**config.mk**
```make
export PLATFORM = asap7
export DESIGN_NAME = instruction_memory_loader
export DESIGN_NICKNAME = d
export VERILOG_FILES = /design/src/rtl/instruction_memory_loader.sv
export SDC_FILE = /design/constraint.sdc
export NUM_CORES = 1
export LEC_CHECK = 0
export ABC_AREA = 1
export BUFFER_PORTS_ARGS = -buffer_cell BUFx4_ASAP7_75t_R
export CORE_MARGIN = 2
export CORE_UTILIZATION = 55
export CORNER = TC
export CTS_BUF_LIST = BUFx8_ASAP7_75t_R BUFx16f_ASAP7_75t_R
export DETAILED_ROUTE_END_ITERATION = 12
export GPL_TIMING_DRIVEN = 0
export PLACE_DENSITY = 0.77
export SLEW_MARGIN = 20
export SYNTH_ARGS = -nofsm -noshare
export SYNTH_HDL_FRONTEND = slang
export SYNTH_SLANG_ARGS = --single-unit
```
**constraint.sdc**
```tcl
# times in ps, capacitances in fF
create_clock -name clk -period 335 [get_ports clk]
set_input_delay 33.5 -clock clk [delete_from_list [all_inputs] [get_ports clk]]
set_output_delay 33.5 -clock clk [all_outputs]
set_load 2 [all_outputs]
```
**src/rtl/instruction_memory_loader.sv**
```systemverilog
// Instruction memory loader: writer side of the instruction memory.
// Accepts a framed byte stream (16-bit little-endian word count, little-endian
// 32-bit instruction words, XOR checksum of the data bytes) over valid/ready,
// issues one word write per instruction starting at BASE_ADDR, and keeps the
// core stalled until a load completes with a matching checksum.
//
// Ports:
//   clk, rst_n        clock, asynchronous active-low reset
//   start             single-cycle request to begin a load (IDLE/DONE/ERROR only)
//   rx_data/valid     input byte stream; rx_ready is the loader's accept
//   IM_wr_*           instruction memory write port (one-cycle strobe per word)
//   core_hold         stall the core while loading or after an error
//   load_done/error   outcome of the last load
//   words_written     words written in the current or last load
module instruction_memory_loader #(
  parameter int unsigned        ADDR_W    = 32,
  parameter logic [ADDR_W-1:0]  BASE_ADDR = ADDR_W'(1000),
  parameter int unsigned        MAX_WORDS = 256
) (
  input  logic              clk,
  input  logic              rst_n,
  input  logic              start,
  input  logic [7:0]        rx_data,
  input  logic              rx_valid,
  output logic              rx_ready,
  output logic              IM_wr_en,
  output logic [ADDR_W-1:0] IM_wr_addr,
  output logic [31:0]       IM_wr_data,
  output logic              core_hold,
  output logic              load_done,
  output logic              load_error,
  output logic [15:0]       words_written
);

  typedef enum logic [2:0] {
    StIdle, StLenLo, StLenHi, StData, StWrite, StCsum, StDone, StError
  } state_e;

  state_e            state_q, state_d;
  logic [15:0]       len_q, len_d;
  logic [1:0]        byte_idx_q, byte_idx_d;
  logic [15:0]       word_idx_q, word_idx_d;
  logic [7:0]        csum_q, csum_d;
  logic [31:0]       word_q, word_d;
  logic [ADDR_W-1:0] wr_addr_q, wr_addr_d;
  logic [31:0]       wr_data_q, wr_data_d;
  logic [15:0]       words_written_q, words_written_d;

  logic        xfer;
  logic [15:0] len_new;

  assign xfer    = rx_valid && rx_ready;
  assign len_new = {rx_data, len_q[7:0]};

  always_comb begin
    state_d         = state_q;
    len_d           = len_q;
    byte_idx_d      = byte_idx_q;
    word_idx_d      = word_idx_q;
    csum_d          = csum_q;
    word_d          = word_q;
    wr_addr_d       = wr_addr_q;
    wr_data_d       = wr_data_q;
    words_written_d = words_written_q;

    unique case (state_q)
      StIdle, StDone, StError: begin
        if (start) begin
          state_d         = StLenLo;
          words_written_d = '0;
          byte_idx_d      = '0;
          word_idx_d      = '0;
          csum_d          = '0;
        end
      end
      StLenLo: begin
        if (xfer) begin
          len_d[7:0] = rx_data;
          state_d    = StLenHi;
        end
      end
      StLenHi: begin
        if (xfer) begin
          len_d[15:8] = rx_data;
          if (len_new == 16'd0 || 32'(len_new) > MAX_WORDS) begin
            state_d = StError;
          end else begin
            state_d = StData;
          end
        end
      end
      StData: begin
        if (xfer) begin
          word_d[8*byte_idx_q +: 8] = rx_data;
          csum_d                    = csum_q ^ rx_data;
          byte_idx_d                = byte_idx_q + 2'd1;
          if (byte_idx_q == 2'd3) begin
            // Latch address/data now so the write port is driven from flops
            // and holds its value after the strobe drops.
            wr_addr_d = BASE_ADDR + ADDR_W'({word_idx_q, 2'b00});
            wr_data_d = {rx_data, word_q[23:0]};
            state_d   = StWrite;
          end
        end
      end
      StWrite: begin
        word_idx_d      = word_idx_q + 16'd1;
        words_written_d = words_written_q + 16'd1;
        state_d         = (word_idx_q + 16'd1 == len_q) ? StCsum : StData;
      end
      StCsum: begin
        if (xfer) begin
          state_d = (rx_data == csum_q) ? StDone : StError;
        end
      end
    endcase
  end

  always_ff @(posedge clk or negedge rst_n) begin
    if (!rst_n) begin
      state_q         <= StIdle;
      len_q           <= '0;
      byte_idx_q      <= '0;
      word_idx_q      <= '0;
      csum_q          <= '0;
      word_q          <= '0;
      wr_addr_q       <= '0;
      wr_data_q       <= '0;
      words_written_q <= '0;
    end else begin
      state_q         <= state_d;
      len_q           <= len_d;
      byte_idx_q      <= byte_idx_d;
      word_idx_q      <= word_idx_d;
      csum_q          <= csum_d;
      word_q          <= word_d;
      wr_addr_q       <= wr_addr_d;
      wr_data_q       <= wr_data_d;
      words_written_q <= words_written_d;
    end
  end

  assign rx_ready      = (state_q == StLenLo) || (state_q == StLenHi) ||
                         (state_q == StData)  || (state_q == StCsum);
  assign IM_wr_en      = (state_q == StWrite);
  assign IM_wr_addr    = wr_addr_q;
  assign IM_wr_data    = wr_data_q;
  assign core_hold     = !((state_q == StIdle) || (state_q == StDone));
  assign load_done     = (state_q == StDone);
  assign load_error    = (state_q == StError);
  assign words_written = words_written_q;

endmodule

```
# After elaboration in Yosys (flattened, before gate mapping)
# Index checks and enable logic that the tools add are counted.
[totals] reg_bits=157 word_cells=74
[op_classes] reduce_logical=19 n_mux=20 shifts=2 magnitude_cmp=1 bitwise_logic=1 addsub=5 eq_ne=16
[ops] operator="$pmux W16 S2" count=2
[ops] operator="$neg A5 Y34" count=1
[ops] operator="$shift A8 B34 Y32 const A" count=1
[ops] operator="$shiftx A8 B34 Y32" count=1
[ops] operator="$add A16 B1 Y16 const B" count=2
[ops] operator="$bwmux W32" count=1
[ops] operator="$mux W3" count=8
[ops] operator="$add A10 B18 Y19 const A" count=1
[ops] operator="$pmux W3 S6" count=1
[ops] operator="$eq A16 B16 Y1" count=1
[ops] operator="$gt A16 B9 Y1 const B" count=1
[ops] operator="$logic_not A16 Y1" count=1
[ops] operator="$mux W16" count=1
[ops] operator="$mux W8" count=2
[ops] operator="$pmux W8 S2" count=1
[ops] operator="$eq A3 B3 Y1 const B" count=4
[ops] operator="$ne A2 B2 Y1 const B" count=6
[ops] operator="$eq A8 B8 Y1" count=1
[ops] operator="$reduce_and A2 Y1" count=4
[ops] operator="$xor A8 B8 Y8" count=1
[ops] operator="$eq A3 B2 Y1 const B" count=2
[ops] operator="$reduce_and A3 Y1" count=2
[ops] operator="$reduce_and A6 Y1" count=1
[ops] operator="$logic_or A1 B1 Y1" count=5
[ops] operator="11 further kinds" count=13

# Depth between registers and ports, before layout
# Gate-level depths: netlist of run 1.
[depth] depth_word=7 depth_mapped=13

# Worst setup path before layout of run 1
# OpenSTA, ideal clock, no wires.
[synth_path] path_kind="register to register" startpoint="register word_idx_q[4]" endpoint="register state_q[1]" path_stages_with_launch=12 path_buffers=0 setup_slack_ps=12.6 arrival_ps=300.3 setup_ps=22.1 synth_period_minus_slack_ps=322.4 cell_sequence="DFFASRHQNx1 NOR2x1 NAND2x1 NOR2x2 AOI21x1 NOR2x1 XOR2x1 NAND3x1 NOR2x1 INVx1 OAI21x1 AOI21x1"
[synth_via] elab_chain_len=4
[synth_lines] element="start: declaration" line="42" source="logic [15:0] word_idx_q, word_idx_d;"
[synth_lines] element="start signal: assignment" line="134" source="word_idx_q <= word_idx_d;"
[synth_lines] element="$add A16 B1 Y16" line="109" source="state_d = (word_idx_q + 16'd1 == len_q) ? StCsum : StData;"
[synth_lines] element="$eq A16 B16 Y1" line="109"
[synth_lines] element="$mux W3" line="109"
[synth_lines] element="$pmux W3 S6" line="66" source="unique case (state_q)"
[synth_lines] element="end signal: assignment" line="121" source="state_q <= StIdle;"
[synth_lines] element="end signal: assignment" line="131" source="state_q <= state_d;"
[synth_lines] element="end: declaration" line="39" source="state_e state_q, state_d;"
# Every way passes these cells.
# A chain may end at the register's enable or synchronous reset.

# Worst setup path after layout of run 1
# Same ends and word-level chain as after synthesis.

==> results.ini, run 1 <==
[sta]
slew-limit-headroom = 0.4367
final.setup_skew_ps = 5.843
grt_setup_unrepaired = true
min_period_ps = 339.9
timing.final.ws_setup_ps = -4.921
slew_viol_final = 0
setup_viol = 1
post-route-period-util = 1.015
fmax_ghz = 2.942
tightest_slew_ps = 180.3
hold_viol = 0
setup_tns_ps = -4.921

[critical_path]
worst-path-max-fanout = 4
start_kind = flip-flop
endpoint_kind = flip-flop
cp_data_arrival_time_ps = 396
required_ps = 391
reg2reg_depth = 12
crit_type = flip-flop to flip-flop
reg2reg_slack_ps = -5

[synthesis]
synth_top_area_frac = 0.4655
async_flop_share = 1.000
ys_seq_area_frac = 0.4655
yosys.area.top_type = DFFASRHQNx1
yosysWarnings = 1
syn_area_sq_um = 109.1
syn_inst = 786
avgSynthCellArea_sq_um = 0.1388
ys_top_cells_by_area = DFFASRHQNx1 (47%), NOR2x1 (9.1%), AO21x1 (7.1%)
ys_types = 43
synth_ff_type = DFFASRHQNx1
yosys_register_bits = 134

[global_routing]
m4_usage = 0.02596
grt_max_degree = 135
grt_use_m2 = 0.1936
m3_usage = 0.1627
grt.busiest_layer = M2
grt_pass1_vias = 6877
grt_overflow = 0
track_usage = 0.08230
grt_pass1_wl_mm = 3.489

[cells_and_area]
drive_gt1_frac = 0.2665
num-nets-final = 1076
diodes = 0
postLayoutCoreUtil = 0.7154
synthToLayoutAreaGrowth_pct = 26.27
fin_area_sq_um = 137.8

[hold_path]
hp-class = input port to flip-flop
whs_path_depth = 3

[routing]
dr.first_iter.drc_count = 196
wl_m4_um = 219
drt_wl_total_mm = 2.197
drt-m2-wl_um = 841
drc = 0
detail_route.first_pass.iterations = 4
vias = 7578
vias_per_cell = 6.427
drtAntennaViolNets = 0
wl_per_cell_um = 1.863
wl_m3_mm = 1.072

[placed_design]
dp_hpwl_mm = 1.562
placed_area_sq_um = 126.3
gp_congestion = 0.5485
io_buffer_count = 76

[run_status]
violations = negative setup slack
outcome = finished with violations

[floorplan]
io_pins = 97
die-area_sq_um = 327.1
die_h_um = 18.09
core-area_sq_um = 192.6
die_w_um = 18.09
num_rows = 51
initial_utilization = 0.5666

[cts]
cts_root_buf = BUFx8
h-tree-depth = 4
cts.sinks = 134
clk_pin_slew_ps = 13
cts_made_buffers = 17
cts_tree = built
clk_latency_ps = 79
clk_path_buf_depth = 2

[job]
maxCapViolations = 0

[power_and_ir_drop]
vdd_drop_max_uv = 6387
power_density_nw_per_um2 = 16870
leakage_nw = 105.2

==> path summary, 6_finish.rpt <==
path,endpoint,startpoint
max,state_q[1]$_DFFE_PN0P_,word_idx_q[4]$_DFFE_PN0P_
min,len_q[10]$_DFFE_PN0P_,rx_valid
max reg2reg,state_q[1]$_DFFE_PN0P_,word_idx_q[4]$_DFFE_PN0P_
min reg2reg,IM_wr_addr[18]$_DFFE_PN0P_,IM_wr_addr[18]$_DFFE_PN0P_
max in group asynchronous,word_idx_q[6]$_DFFE_PN0P_,rst_n
min in group asynchronous,IM_wr_data[14]$_DFFE_PN0P_,rst_n
==> layout make-up <==
type | instances | area, sq um
sequential | 134 | 50.80
buffer | 49 | 4.039
fill | 1041 | 54.81
clock inverter | 15 | 2.129
inverter | 138 | 6.182
timing repair buffer | 113 | 11.66
tie | 149 | 6.517
multi-input combinational | 462 | 48.17
clock buffer | 17 | 5.307
tap | 102 | 2.974
==> cells in the final DEF, fill, tap and decap left out, types with 15 or more instances in the layout <==
| master | netlist | final |
|---|---|---|
| INVx1 | 132 | 131 |
| OAI21x1 | 19 | 19 |
| BUFx3 | 8 | 28 |
| BUFx2 | 38 | 48 |
| NAND2x1 | 51 | 51 |
| AO21x1 | 89 | 89 |
| NOR2x1 | 113 | 113 |
| AO32x1 | 22 | 22 |
| AND2x2 | 17 | 16 |
| DFFASRHQNx1 | 134 | 134 |
| BUFx16f | 0 | 16 |
| TIEHIx1 | 1 | 134 |
| TIELOx1 | 1 | 15 |
| AOI21x1 | 21 | 21 |
| OA21x2 | 17 | 17 |
| BUFx4 | 0 | 75 |
==> sequential cells by signal, indices dropped and copies added, names as in the netlist <==
name	flops
IM_wr_data	32
word_q	24
IM_wr_addr	17
len_q	16
word_idx_q	16
words_written	16
csum_q	8
state_q	3
byte_idx_q	2
==> metal layers <==
metal | part of all wire | up-vias
M7 | 0 | -
M6 | 0.00046 | 0
M5 | 0.028 | 2
M4 | 0.10 | 73
M3 | 0.49 | 467
M2 | 0.38 | 4145
M1 | - | 2891
==> worst max-delay path, cell delays in order (launching register included) <==
cell,delay [ps]
DFFASRHQNx1,78
NOR2x2,28
NAND2x2,27
INVx1,20
NAND2x2,21
NOR2x1,14
NOR2x1,20
XOR2x2,32
NAND3x1,16
NOR2x1,18
INVx1,14
OAI21x1,13
AOI21x1,14
==> synth_stat cells (all sizes together) (2+ instances only) <==
master	instances
AND2	18
AND3	19
AND4	4
AO21	91
AO22	4
AO32	22
AOI21	21
BUF	50
DFFASRHQN	134
INV	138
NAND2	58
NAND3	10
NOR2	123
NOR3	9
OA21	17
OA22	2
OAI21	19
OAI22	10
OR2	3
OR3	6
OR4	2
XNOR2	8
XOR2	13
==> power by group <==
group          total (mW)  internal (mW)  switching [mW]  leakage (nW)
Combinational       0.912          0.461           0.451          72.6
Clock               0.613          0.363           0.250          10.3
Sequential          0.800          0.672           0.128          22.3
Total                2.32           1.50           0.829           105
==> cells by family after synthesis <==
logic type / share of synthesized area
other cells: 0.0008017
buf+inv: 0.09300
xor+xnor: 0.03113
flops: 0.4655
simple gates: 0.2306
compound gates: 0.1789
==> repair_timing <==
| item | in CTS | in global routing |
|---|---|---|
| pin swaps | 2 | 12 |
| resized for setup | 2 | 7 |
| setup buffers | 9 | 15 |
| hold buffers | 8 | 3 |
| hold endpoints to repair | 38 | 40 |
| endpoints found under the setup margin | 3 | 20 |
==> through the flow <==
step,hold WS [ps],setup slack [ps],std cells,power (mW)
after floorplan,12.34,12.62,933,1.450
after global placement,56.48,-16.04,1111,1.694
after detailed placement,57.04,-19.83,1111,1.706
after CTS,1.081,-2.674,1160,2.322
after global routing,6.063,-15.14,1179,2.407
final,7.261,-4.921,1179,2.325
Note: power is estimated with default switching activity, not from simulation.
==> run 2, diff against run 1 <==
--- a/config.mk
+++ b/config.mk
@@ -8,12 +8,12 @@
 export ABC_AREA = 1
 export BUFFER_PORTS_ARGS = -buffer_cell BUFx4_ASAP7_75t_R
 export CORE_MARGIN = 2
-export CORE_UTILIZATION = 55
+export CORE_UTILIZATION = 45
 export CORNER = TC
 export CTS_BUF_LIST = BUFx8_ASAP7_75t_R BUFx16f_ASAP7_75t_R
 export DETAILED_ROUTE_END_ITERATION = 12
 export GPL_TIMING_DRIVEN = 0
-export PLACE_DENSITY = 0.77
+export PLACE_DENSITY = 0.66
 export SLEW_MARGIN = 20
 export SYNTH_ARGS = -nofsm -noshare
 export SYNTH_HDL_FRONTEND = slang
==> results.ini, run 2 (synthesis gave the netlist of run 1 again) <==
[cts]
cts_made_buffers = 17  ; unchanged
cts.sinks = 134  ; unchanged
cts_tree = built
h-tree-depth = 4  ; unchanged
clk_pin_slew_ps = 15  ; +2 ps
cts_root_buf = BUFx8
clk_path_buf_depth = 2  ; unchanged
clk_latency_ps = 81  ; +2 ps

[sta]
fmax_ghz = 2.968  ; +0.90%
slew_viol_final = 0  ; unchanged
hold_ws_ps = 2.316  ; -4.945 ps
timing.final.ws_setup_ps = -1.901  ; +3.020 ps
final.setup_skew_ps = 8.861  ; +3.018 ps
slew-limit-headroom = 0.2935  ; -0.1432
min_period_ps = 336.9  ; -3.020 ps
setup_tns_ps = -1.901  ; +3.020 ps
setup_viol = 1  ; unchanged
tightest_slew_ps = 226.1  ; +45.82 ps
post-route-period-util = 1.006  ; -0.009014
grt_setup_unrepaired = true
hold_viol = 0  ; unchanged

[cells_and_area]
final_cell_mix = DFFASRHQNx1 (134), TIEHIx1 (134), INVx1 (131)
diodes = 0  ; unchanged
synthToLayoutAreaGrowth_pct = 26.90
largest_reg_flops = 32  ; unchanged
fillers = 1340  ; +29%
num-nets-final = 1079  ; +0.28%
postLayoutCoreUtil = 0.5805  ; -0.1349
drive_gt1_frac = 0.2694  ; +0.002963

[run_status]
violations = negative setup slack
outcome = finished with violations

[global_routing]
grt_overflow = 0  ; unchanged
grt_pass1_vias = 6871  ; -0.087%
grt_max_degree = 50  ; -63%
track_usage = 0.07073  ; -0.01158
grt_pass1_wl_mm = 3.550  ; +1.7%

[power_and_ir_drop]
vdd_drop_max_uv = 6976  ; +9.2%
power_density_nw_per_um2 = 16800  ; -0.40%
leakage_nw = 106.3  ; +0.99%

[hold_path]
hp-class = input port to async pin

[critical_path]
slowest_delay_ps = 77  ; -2 ps
reg2reg_slack_ps = -2  ; +3 ps
start_kind = flip-flop
crit_path_top_delay_cell = DFFASRHQNx1
worst-path-max-fanout = 5  ; +1
reg2reg_depth = 11  ; -1
endpoint_kind = flip-flop
crit_type = flip-flop to flip-flop
reg2reg_to = state_q[1]$_DFFE_PN0P_
r2r_start = word_idx_q[4]$_DFFE_PN0P_
cp_data_arrival_time_ps = 393  ; -3 ps
crit_top_cell = NOR2x1
crit_path_cell_trace = NOR2x1, NAND2x1, NOR2x2, AOI21x1, NOR2x1, XOR2x2, NAND3x1, NOR2x1, INVx1, OAI21x1, AOI21x1
required_ps = 391  ; about the same

[routing]
wl_per_cell_um = 1.877  ; +0.72%
drt-m2-wl_um = 884  ; +5.1%
drtAntennaViolNets = 0  ; unchanged
vias_per_cell = 6.257  ; -2.7%
vias = 7471  ; -1.4%
detail_route.first_pass.iterations = 4  ; unchanged
drc = 0  ; unchanged
wl_m3_mm = 1.111  ; +3.6%
drt_wl_total_mm = 2.241  ; +2.0%
highest_layer = M5
wl_m4_um = 183  ; -16%
dr.first_iter.drc_count = 170  ; -13%

[placed_design]
gp_congestion = 0.5199  ; -5.2%
dp_slack_ps = -21.04  ; -1.210 ps
dp_hpwl_mm = 1.679  ; +7.5%
io_buffer_count = 76  ; unchanged

[floorplan]
core-area_sq_um = 238.5  ; +24%
die_h_um = 19.57  ; +8.2%
initial_utilization = 0.4575  ; -0.1091
num_rows = 57  ; +12%
die_w_um = 19.57  ; +8.2%
io_pins = 97  ; unchanged
die-area_sq_um = 383.0  ; +17%

[job]
maxCapViolations = 0  ; unchanged

[run 2: worst max-delay path by stage]
stage                              startpoint                endpoint  slack [ps]  depth (start not counted)
floorplan           word_idx_q[4]$_DFFE_PN0P_  state_q[1]$_DFFE_PN0P_          13                         11
global placement    word_idx_q[4]$_DFFE_PN0P_  state_q[1]$_DFFE_PN0P_         -18                         11
detailed placement  word_idx_q[4]$_DFFE_PN0P_  state_q[1]$_DFFE_PN0P_         -21                         11
CTS                 word_idx_q[6]$_DFFE_PN0P_  state_q[1]$_DFFE_PN0P_        -0.9                         12
global route        word_idx_q[6]$_DFFE_PN0P_  state_q[1]$_DFFE_PN0P_         -10                         12
finish              word_idx_q[4]$_DFFE_PN0P_  state_q[1]$_DFFE_PN0P_          -2                         11
[run 2: what timing repair did]
| item | 4_1_cts | 5_1_grt |
|---|---|---|
| hold buffers | 11 | 0 |
| gates resized for setup | 4 | 6 |
| pin swaps | 2 | 10 |
| setup buffers | 11 | 16 |
| hold endpoints to repair | 84 | 0 |
| endpoints found under the setup margin | 5 | 13 |
[run 2: layout make-up]
type	count	area [sq um]	area share
clock inverters	15	1.925	0.01390
repair buffers	116	12.04	0.08698
tie cells	149	6.517	0.04707
clock buffers	17	5.307	0.03833
flip-flops and latches	134	50.80	0.3669
multi-input cells	462	48.35	0.3492
well taps	114	3.324	0.02401
inverters	138	6.182	0.04465
plain buffers	49	4.024	0.02906
[run 2: stage by stage]
stage	power, mW	cell area, sq um	cells
after global routing	2.415	138.5	1194
after CTS	2.334	136.8	1179
after global placement	1.700	126.6	1123
after detailed placement	1.713	127.5	1125
after floorplan	1.450	115.5	933
final	2.327	138.5	1194
[run 2: worst max-delay path: cells and delay by family, from the launching register on]
kind / cells / cell delay [ps]
DFF: 1 / 77
xor gates and xnor gates: 1 / 32
AOI/OAI and AO/OA: 3 / 47
buffers and inverters: 1 / 14
and+or+nand+nor: 6 / 138
[run 2: per-layer routing]
metal / vias to the layer above / global-route usage
M4: 72 / 0.01971
M1: 2896 / -
M3: 363 / 0.1433
M7: - / 0
M2: 4140 / 0.1658
M6: 0 / 0
M5: 0 / 0.01602
[run 2: power breakdown]
part	total [mW]	switching, mW	internal (mW)
clock	0.612	0.249	0.363
sequential	0.799	0.127	0.672
combinational	0.916	0.452	0.464
==> run 3, diff against run 2 <==
--- a/config.mk
+++ b/config.mk
@@ -5,7 +5,6 @@
 export SDC_FILE = /design/constraint.sdc
 export NUM_CORES = 1
 export LEC_CHECK = 0
-export ABC_AREA = 1
 export BUFFER_PORTS_ARGS = -buffer_cell BUFx4_ASAP7_75t_R
 export CORE_MARGIN = 2
 export CORE_UTILIZATION = 45
==> results.ini, run 3 <==
[run_status]
outcome = finished with violations
violations = negative setup slack

[power_and_ir_drop]
leakage_nw = 113.8  ; +7.0%
vdd_drop_max_uv = 5722  ; -18%
power_density_nw_per_um2 = 16530  ; -1.6%
power_mw = 2.259  ; -2.9%

[routing]
drtAntennaViolNets = 0  ; unchanged
vias = 7705  ; +3.1%
vias_per_cell = 6.530  ; +4.4%
dr.first_iter.drc_count = 163  ; -4.1%
drt_wl_total_mm = 2.243  ; about the same
wl_per_cell_um = 1.901  ; +1.3%
detail_route.first_pass.iterations = 4  ; unchanged
drc = 0  ; unchanged

[synthesis]
ys_types = 34  ; -21%
syn_inst = 778  ; -1.0%
ys_seq_area_frac = 0.4720  ; +0.006496
ys_top_cells_by_area = DFFASRHQNx1 (47%), AO21x1 (7.5%), OA21x2 (6.3%)
synth_ff_type = DFFASRHQNx1
avgSynthCellArea_sq_um = 0.1383  ; -0.36%
syn_area_sq_um = 107.6  ; -1.4%
synth_top_cells_by_count = DFFASRHQNx1 (134), INVx1 (104), AO21x1 (92)
async_flop_share = 1.000  ; unchanged
synth_top_area_frac = 0.4720  ; +0.006496
yosysWarnings = 1  ; unchanged
yosys.area.top_type = DFFASRHQNx1
yosysMostFrequentCell = DFFASRHQNx1
yosys_register_bits = 134  ; unchanged

[cts]
cts_tree = built
clk_pin_slew_ps = 14  ; about the same
clk_latency_ps = 79  ; -3 ps
cts.sinks = 134  ; unchanged
h-tree-depth = 4  ; unchanged
cts_root_buf = BUFx8
cts_made_buffers = 17  ; unchanged
clk_path_buf_depth = 2  ; unchanged

[sta]
slew-limit-headroom = 0.4729  ; +0.1794
fmax_ghz = 2.550  ; -14%
tightest_slew_ps = 168.7  ; -57.41 ps
setup_viol = 4  ; +3
min_period_ps = 392.1  ; +55.21 ps
slew_viol_final = 0  ; unchanged
post-route-period-util = 1.170  ; +0.1648
final.setup_skew_ps = 7.269  ; -1.592 ps
timing.final.ws_setup_ps = -57.11  ; -55.21 ps
grt_setup_unrepaired = true
hold_viol = 0  ; unchanged

[job]
maxCapViolations = 0  ; unchanged

[global_routing]
grt_pass1_vias = 6848  ; -0.33%
grt_pass1_wl_mm = 3.577  ; +0.76%
grt.busiest_layer = M2
grt_overflow = 0  ; unchanged
m3_usage = 0.1386  ; -0.004653
track_usage = 0.07201  ; +0.001284
grt_max_degree = 58  ; +16%
m4_usage = 0.02106  ; +0.001345
grt_use_m2 = 0.1747  ; +0.008893

[critical_path]
cp_data_arrival_time_ps = 450  ; +57 ps
slowest_delay_ps = 76  ; about the same
worst-path-max-fanout = 6  ; +1
crit_type = flip-flop to flip-flop
reg2reg_slack_ps = -57  ; -55 ps
crit_path_cell_trace = OR5x1, BUFx6f, OR4x2, NOR2x1, XNOR2x2, AOI211x1, AND4x1, OA211x2
worst-path-buf-inv = 1  ; unchanged
reg2reg_to = state_q[2]$_DFFE_PN0P_
r2r_start = word_idx_q[3]$_DFFE_PN0P_
start_kind = flip-flop
crit_path_top_delay_cell = DFFASRHQNx1
endpoint_kind = flip-flop
required_ps = 393  ; +2 ps
cp_top_family = simple AND/OR/NAND/NOR gates
reg2reg_depth = 8  ; -3

[floorplan]
core-area_sq_um = 232.7  ; -2.4%
io_pins = 97  ; unchanged
die_w_um = 19.46  ; -0.55%
initial_utilization = 0.4625  ; +0.004982
die_h_um = 19.46  ; -0.55%
num_rows = 56  ; -1.8%
die-area_sq_um = 378.8  ; -1.1%

[cells_and_area]
synthToLayoutAreaGrowth_pct = 26.97  ; about the same
diodes = 0  ; unchanged
fillers = 1298  ; -3.1%
fin_area_sq_um = 136.6  ; -1.3%
largest_reg_flops = 32  ; unchanged
num-nets-final = 1068  ; -1.0%
drive_gt1_frac = 0.3483  ; +0.07887
final_cell_mix = DFFASRHQNx1 (134), TIEHIx1 (134), INVx1 (102)

[placed_design]
placed_area_sq_um = 125.7  ; -1.5%
io_buffer_count = 73  ; -3.9%
dp_hpwl_mm = 1.623  ; -3.3%
gp_congestion = 0.5409  ; +4.0%

[hold_path]
hp-class = input port to async pin

[run 3: metrics by stage]
step	setup TNS, ps	hold slack, ps	setup WS, ps	std cells	utilization
5_1_grt	-161.7	3.929	-67.02	1180	0.5872
2_1_floorplan	-52.98	12.34	-37.36	925	-
3_3_place_gp	-417.6	58.14	-70.50	1110	0.5362
6_report	-125.3	1.947	-57.11	1180	0.5872
3_5_place_dp	-440.0	45.65	-71.75	1112	0.5400
4_1_cts	-147.5	2.281	-61.05	1170	0.5810
[run 3: final cells by class]
type | count | area (sq um) | share of cell area
sequential | 134 | 50.80 | 0.3717
multi-input combinational | 467 | 47.25 | 0.3458
timing repair buffer | 114 | 11.71 | 0.08568
tie | 149 | 6.517 | 0.04770
buffer | 69 | 5.686 | 0.04161
clock buffer | 17 | 5.307 | 0.03884
inverter | 104 | 4.622 | 0.03382
tap | 112 | 3.266 | 0.02390
clock inverter | 14 | 1.487 | 0.01088
[run 3: per-layer routing]
layer  share of wire  routed length (um)  up-vias
M1                 -                   -     2932
M2              0.40                 895     4270
M3              0.48                1080      434
M4             0.094                 211       69
M5             0.025                  56        0
M6                 0                   0        0
M7                 0                   0        -
[run 3: tightest hold or removal path, cell delays in order]
cell,delay (ps)
BUFx2,13
BUFx2,16
BUFx5,20
BUFx24,25
[run 3: worst max path at each step]
stage | depth (start not counted) | slack, ps | startpoint | endpoint
2_1_floorplan | 9 | -37 | word_idx_q[2]$_DFFE_PN0P_ | state_q[2]$_DFFE_PN0P_
3_3_place_gp | 8 | -70 | word_idx_q[4]$_DFFE_PN0P_ | state_q[2]$_DFFE_PN0P_
3_5_place_dp | 8 | -72 | word_idx_q[4]$_DFFE_PN0P_ | state_q[2]$_DFFE_PN0P_
4_1_cts | 8 | -61 | word_idx_q[3]$_DFFE_PN0P_ | state_q[2]$_DFFE_PN0P_
5_1_grt | 8 | -67 | word_idx_q[3]$_DFFE_PN0P_ | state_q[2]$_DFFE_PN0P_
6_report | 8 | -57 | word_idx_q[3]$_DFFE_PN0P_ | state_q[2]$_DFFE_PN0P_
[run 3: cell families after synthesis]
logic type | count (synthesis) | share of synthesized area
adders and majority gates | 1 | 0.001219
xor gates and xnor gates | 33 | 0.04932
other | 2 | 0.0008129
buffers and inverters | 175 | 0.09172
and+or+nand+nor | 224 | 0.1890
AOI/OAI and AO/OA | 209 | 0.1959
DFF | 134 | 0.4720
[run 3: timing repair]
item,in CTS,in global routing
resized for setup,21,10
setup buffers,16,12
hold endpoints to repair,60,0
setup endpoints to repair,35,66
pin swaps,9,5
hold buffers,11,0
[run 3: report_power, final]
| group | internal, mW | switching (mW) |
|---|---|---|
| sequential | 0.617 | 0.111 |
| combinational | 0.508 | 0.426 |
| clock | 0.358 | 0.239 |
